[config.mk]
export PLATFORM = ihp-sg13g2
export DESIGN_NAME = interboard_receiver
export DESIGN_NICKNAME = d
export VERILOG_FILES = /design/src/rtl/interboard_receiver_pkg.sv /design/src/rtl/interboard_receiver_sync_2ff.sv /design/src/rtl/interboard_receiver.sv
export SDC_FILE = /design/constraint.sdc
export NUM_CORES = 1
export LEC_CHECK = 0
export ABC_AREA = 1
export BUFFER_PORTS_ARGS = -buffer_cell sg13g2_buf_4
export CORE_MARGIN = 24
export CORE_UTILIZATION = 56
export CTS_CLUSTER_SIZE = 4
export DETAILED_ROUTE_END_ITERATION = 10
export PLACE_DENSITY_LB_ADDON = 0.25
export SYNTH_ARGS = -nofsm -noshare
export SYNTH_HDL_FRONTEND = slang
export SYNTH_SLANG_ARGS = --single-unit
[constraint.sdc]
create_clock -name clk -period 1.8 [get_ports clk]
set_input_delay 0.09 -clock clk [delete_from_list [all_inputs] [get_ports clk]]
set_output_delay 0.09 -clock clk [all_outputs]
set_load 0.02 [all_outputs]
[src/rtl/interboard_receiver_pkg.sv]
// ==========================================================================
// interboard_receiver_pkg : shared link constants, message codes, FSM states
// Rev 1.0
// ==========================================================================
`default_nettype none

package interboard_receiver_pkg;

  localparam logic [3:0] MSG_RST      = 4'd1;
  localparam logic [3:0] MSG_MOVE     = 4'd2;
  localparam logic [3:0] MSG_DRAW     = 4'd3;
  localparam logic [3:0] MSG_END_TURN = 4'd4;

  localparam int IB_DATA_W = 6;
  localparam int IB_WORDS  = 3;

  typedef enum logic [1:0] {
    ST_DRAIN    = 2'd0,
    ST_WAIT_REQ = 2'd1,
    ST_ACKED    = 2'd2
  } rx_state_t;

endpackage

`default_nettype wire

[src/rtl/interboard_receiver_sync_2ff.sv]
// ==========================================================================
// sync_2ff : single-bit two-flop synchronizer, synchronous active-high reset
// Rev 1.0
// ==========================================================================
`default_nettype none

module sync_2ff (
  input  logic clk,
  input  logic rst,
  input  logic i_d,
  output logic o_q
);

  logic r_meta;
  logic r_sync;

  always_ff @(posedge clk) begin
    if (rst) begin
      r_meta <= 1'b0;
      r_sync <= 1'b0;
    end else begin
      r_meta <= i_d;
      r_sync <= r_meta;
    end
  end

  assign o_q = r_sync;

endmodule

`default_nettype wire

[src/rtl/interboard_receiver.sv]
// ==========================================================================
// interboard_receiver : 4-phase req/ack receiver for 3-word inter-board packets
// Rev 1.0
// ==========================================================================
`default_nettype none

module interboard_receiver
  import interboard_receiver_pkg::*;
#(
  parameter int PLAYER  = 0,
  parameter int TIMEOUT = 1_000_000
) (
  input  logic                 clk,
  input  logic                 rst,
  input  logic                 req_in,
  input  logic [IB_DATA_W-1:0] data_in,
  output logic                 ack_out,
  output logic                 msg_valid,
  output logic [3:0]           msg_type,
  output logic                 msg_player,
  output logic [11:0]          msg_payload,
  output logic                 interboard_rst,
  output logic                 link_err
);

  localparam int              CW         = (TIMEOUT > 4) ? $clog2(TIMEOUT) : 2;
  localparam logic [CW-1:0]   c_TO_LAST  = CW'(TIMEOUT - 1);
  localparam logic [CW-1:0]   c_SETTLE   = CW'(2);
  localparam logic [1:0]      c_LAST_IDX = 2'(IB_WORDS - 1);
  localparam logic            c_PLAYER   = 1'(PLAYER);

  logic w_req_s;

  sync_2ff u_sync (
    .clk (clk),
    .rst (rst),
    .i_d (req_in),
    .o_q (w_req_s)
  );

  rx_state_t               r_state, w_state_nx;
  logic [1:0]              r_word_idx, w_idx_nx;
  logic [CW-1:0]           r_cnt, w_cnt_nx;
  logic [IB_DATA_W-1:1]    r_w0, w_w0_nx;
  logic [IB_DATA_W-1:0]    r_w1, w_w1_nx, r_w2, w_w2_nx;
  logic                    r_ack, w_ack_nx;
  logic                    r_valid, w_valid_nx;
  logic                    r_irst, w_irst_nx;
  logic                    r_err, w_err_nx;
  logic [3:0]              r_type, w_type_nx;
  logic                    r_pl, w_pl_nx;
  logic [11:0]             r_pay, w_pay_nx;
  logic                    w_timeout;

  always_comb begin
    w_state_nx = r_state;
    w_idx_nx   = r_word_idx;
    w_cnt_nx   = r_cnt;
    w_w0_nx    = r_w0;
    w_w1_nx    = r_w1;
    w_w2_nx    = r_w2;
    w_ack_nx   = r_ack;
    w_valid_nx = 1'b0;
    w_irst_nx  = 1'b0;
    w_err_nx   = 1'b0;
    w_type_nx  = r_type;
    w_pl_nx    = r_pl;
    w_pay_nx   = r_pay;
    w_timeout  = (r_cnt == c_TO_LAST);

    case (r_state)
      // Wait for the synchronizer to flush before trusting a low req_s, so a
      // req that was already high across reset is never taken as a fresh rise.
      ST_DRAIN: begin
        w_ack_nx = 1'b0;
        if (!w_req_s && r_cnt >= c_SETTLE) begin
          w_state_nx = ST_WAIT_REQ;
        end else if (r_cnt < c_SETTLE) begin
          w_cnt_nx = r_cnt + 1'b1;
        end
      end

      ST_WAIT_REQ: begin
        if (w_req_s) begin
          case (r_word_idx)
            2'd0:    w_w0_nx = data_in[IB_DATA_W-1:1];
            2'd1:    w_w1_nx = data_in;
            default: w_w2_nx = data_in;
          endcase
          w_ack_nx   = 1'b1;
          w_state_nx = ST_ACKED;
        end else if (r_word_idx != 2'd0) begin
          if (w_timeout) begin
            w_err_nx   = 1'b1;
            w_ack_nx   = 1'b0;
            w_idx_nx   = 2'd0;
            w_state_nx = ST_DRAIN;
          end else begin
            w_cnt_nx = r_cnt + 1'b1;
          end
        end
      end

      ST_ACKED: begin
        if (!w_req_s) begin
          w_ack_nx   = 1'b0;
          w_state_nx = ST_WAIT_REQ;
          if (r_word_idx < c_LAST_IDX) begin
            w_idx_nx = r_word_idx + 2'd1;
          end else begin
            w_idx_nx = 2'd0;
            if (r_w0[1] != c_PLAYER) begin
              w_valid_nx = 1'b1;
              w_type_nx  = r_w0[5:2];
              w_pl_nx    = r_w0[1];
              w_pay_nx   = {r_w1, r_w2};
              w_irst_nx  = (r_w0[5:2] == MSG_RST);
            end else begin
              w_err_nx = 1'b1;
            end
          end
        end else if (w_timeout) begin
          w_err_nx   = 1'b1;
          w_ack_nx   = 1'b0;
          w_idx_nx   = 2'd0;
          w_state_nx = ST_DRAIN;
        end else begin
          w_cnt_nx = r_cnt + 1'b1;
        end
      end

      default: w_state_nx = ST_DRAIN;
    endcase

    if (w_state_nx != r_state) begin
      w_cnt_nx = '0;
    end
  end

  always_ff @(posedge clk) begin
    if (rst) begin
      r_state    <= ST_DRAIN;
      r_word_idx <= 2'd0;
      r_cnt      <= '0;
      r_w0       <= '0;
      r_w1       <= '0;
      r_w2       <= '0;
      r_ack      <= 1'b0;
      r_valid    <= 1'b0;
      r_irst     <= 1'b0;
      r_err      <= 1'b0;
      r_type     <= 4'd0;
      r_pl       <= 1'b0;
      r_pay      <= 12'd0;
    end else begin
      r_state    <= w_state_nx;
      r_word_idx <= w_idx_nx;
      r_cnt      <= w_cnt_nx;
      r_w0       <= w_w0_nx;
      r_w1       <= w_w1_nx;
      r_w2       <= w_w2_nx;
      r_ack      <= w_ack_nx;
      r_valid    <= w_valid_nx;
      r_irst     <= w_irst_nx;
      r_err      <= w_err_nx;
      r_type     <= w_type_nx;
      r_pl       <= w_pl_nx;
      r_pay      <= w_pay_nx;
    end
  end

  assign ack_out        = r_ack;
  assign msg_valid      = r_valid;
  assign msg_type       = r_type;
  assign msg_player     = r_pl;
  assign msg_payload    = r_pay;
  assign interboard_rst = r_irst;
  assign link_err       = r_err;

endmodule

`default_nettype wire

==> metrics <==
run status=finished with violations; failing checks=max-fanout violations; via count=about 2,500; most common cell in the synthesized netlist=dfrbpq_1; dpl cells=436; worst r2r path cells=9; CTS tree=done; leakage=roughly 190 nW; placed cell areas=roughly 6300 um^2; Syn-to-layout area delta=27.3%; top cell type's share of synthesized area=between 50% and 60%; largest net degree at the start of global routing=17; CP Max Fanout=8; DRC Markers=0; cell count after synthesis=around 330; VDD IR-drop max=approximately 5400 uV; Final Hold Fails=0; CTS H-tree depth=4; Tmin final=around 1600 ps; synth top area cells=dfrbpq_1, a21oi_1, o21ai_1; post-CTS sizing=0; max_slew headroom=approximately 87%; NumNets Final=about 470; die height=about 150 um; worst min-delay path class=reg2reg; setup slack after layout=approximately 220 ps; gr usage total=6.40%; Synth top cells by count=dfrbpq_1, a21oi_1, nand2_1, nor2_1; Initial Util=58.2%; mux cell area share after synthesis=0%; num rows=25; Die X-Extent=~150 um; Clock Root Buffer=buf_4; top_reg_cell synth=dfrbpq_1; antenna violations before repair=0; XOR/XNOR Fraction of Synth Area=0.539%; Avg Inst Size Synth=16.2 um^2; Hold Startpoint=u_sync.r_meta$_SDFF_PP0_; R2R Path Start=r_cnt[1]$_SDFFE_PP0P_; CP startpoint=r_cnt[1]$_SDFFE_PP0P_; Max-cap violations=0; WL Metal2=about 5000 um; CTS Buffer Depth=2; wire length on Metal3=about 3800 um; Yosys cell types=26; Synth warnings=1; I/O Buffers=29; highest clock rate=between 600 and 700 MHz; Skew-Pair Late Insertion Delay=between 300 and 400 ps; post-detailed-routing wire length=9170 um; RD Place Congestion=0.484; # diodes=0; total gr overflow=0; IO Count=30; fin. max-slew vios=0; final instance area=a little under 7000 um^2; vias in the first global route=between 2,000 and 2,500; Post-Syn Area=around 5400 um^2; Hold Slack=about 260 ps; max-fanout violation count=1; pwr/cell area=a little under 500 nW/um^2; post-route setup TNS=0 ps; hold buffer count at cts=8; Hold Path Depth=1; dominant combinational cell family by area after synthesis=simple AND/OR/NAND/NOR gates; register area share after synthesis=58.2%; CTS Buf Count=17; Sinks on Clock Net=64; fin crit share=87.7%; Wirelength per Cell=19.9 um; number of vias per cell=5.49; largest area contributor in the netlist=dfrbpq_1; simple-gate share of the synthesized area=between 20% and 30%; worst slew pin tran=~330 ps; WS Path Type=reg2reg; Metal4 routed WL=~360 um; DR pass1 iterations=4; Synth Register Bits=64; Required @ worst endpoint=about 2000 ps; RSZ-0062 raised after global routing=no; post-route ant nets=0; Crit. End Element=flip-flop; Core ar.=about 9300 um^2; # setup viols final=0; Worst Setup Start Kind=flip-flop; post-synthesis compound-gate area fraction=15.0%; first-pass GRT wire length=between 15,000 and 20,000 um; Total Die Area=21,300 um^2; Finished Layout Cells=approximately 460; detailed placer's ending HPWL=a little over 7000 um; share of post-route cells with drive strength above 1=between 10% and 20%; Setup WS pre-CTS=278 ps; Starting DRT DRC Count=210; Worst-path clk slew=approximately 30 ps; post-CTS setup buffers=0; TAP cells=0; Worst EP arrival=approximately 1800 ps; clk_skew=~2.6 ps
==> report_power, final <==
part	internal, W	switching [W]
Sequential	0.00199	0.0000252
Combinational	0.000117	0.000228
Clock	0.000668	0.000373
Total	0.00277	0.000626
==> final timing paths <==
check                            to  slack (ps)
min reg2reg   u_sync.o_q$_SDFF_PP0_         260
max reg2reg  r_cnt[18]$_SDFFE_PP0P_         220
min           u_sync.o_q$_SDFF_PP0_         260
max          r_cnt[18]$_SDFFE_PP0P_         220
==> through the flow <==
step,total power (W),utilization [%]
2_1_floorplan,0.00227,-
4_1_cts,0.00342,74.1
3_5_place_dp,0.00236,68.4
6_report,0.00340,74.1
3_3_place_gp,0.00235,68.4
5_1_grt,0.00354,74.1
==> placed cells by master (no fill, tap or decap) <==
cell and count:
a221oi_1 1, buf_4 31, inv_4 1, a21o_1 1, nor2_2 3, and2_1 2
nand2b_1 2, o21ai_1 37, inv_1 37, nand2_1 38, nor3_1 10, nor2b_1 5
nand4_1 7, nand3_1 13, buf_8 16, dfrbpq_1 64, dlygate4sd3_1 8, nor2b_2 1
tiehi 64, inv_2 1, and3_1 5, nand2_2 1, a21oi_1 49, buf_1 21
nor2_1 38, nor3_2 3, xnor2_1 2
==> cell families (layout without fill, tap and decap cells) <==
kind of cell	Yosys count	after routing
AOI/OAI and AO/OA	88	88
other	1	64
buffers and inverters	50	115
and+or+nand+nor	128	128
xor gates and xnor gates	2	2
DFF	64	64
==> registers in the layout, summed over array words and instances (netlist names), 2 cells and up <==
register and cells:
msg_payload 12, msg_type 4, r_cnt 20, r_state 2, r_w0 5, r_w1 6
r_w2 6, r_word_idx 2
==> worst max-delay path: stages, from the launching register on <==
cell and delay (ps):
dfrbpq_1 220, nand3_1 130, nor2_2 140, nand3_1 240, o21ai_1 190, nand2_1 80
nand3_1 140, buf_4 170, inv_4 50, and3_1 90
==> metal layers <==
metal   part of all wire (%)  up-vias  global-route usage (%)
Metal1                     -     1357                       -
Metal3                    41       70                    9.01
Metal5                  0.22        -                       0
Metal4                   4.0        4                   0.213
Metal2                    55     1102                    17.4
==> area by class of cell <==
type / count / area [um^2]
Multi-Input combinational cell: 218 / 1920
Clock buffer: 17 / 392
Sequential cell: 64 / 3140
Timing Repair Buffer: 59 / 719
Tie cell: 64 / 464
Inverter: 39 / 220
Fill cell: 420 / 2400
(Power assumes the default switching activity.)
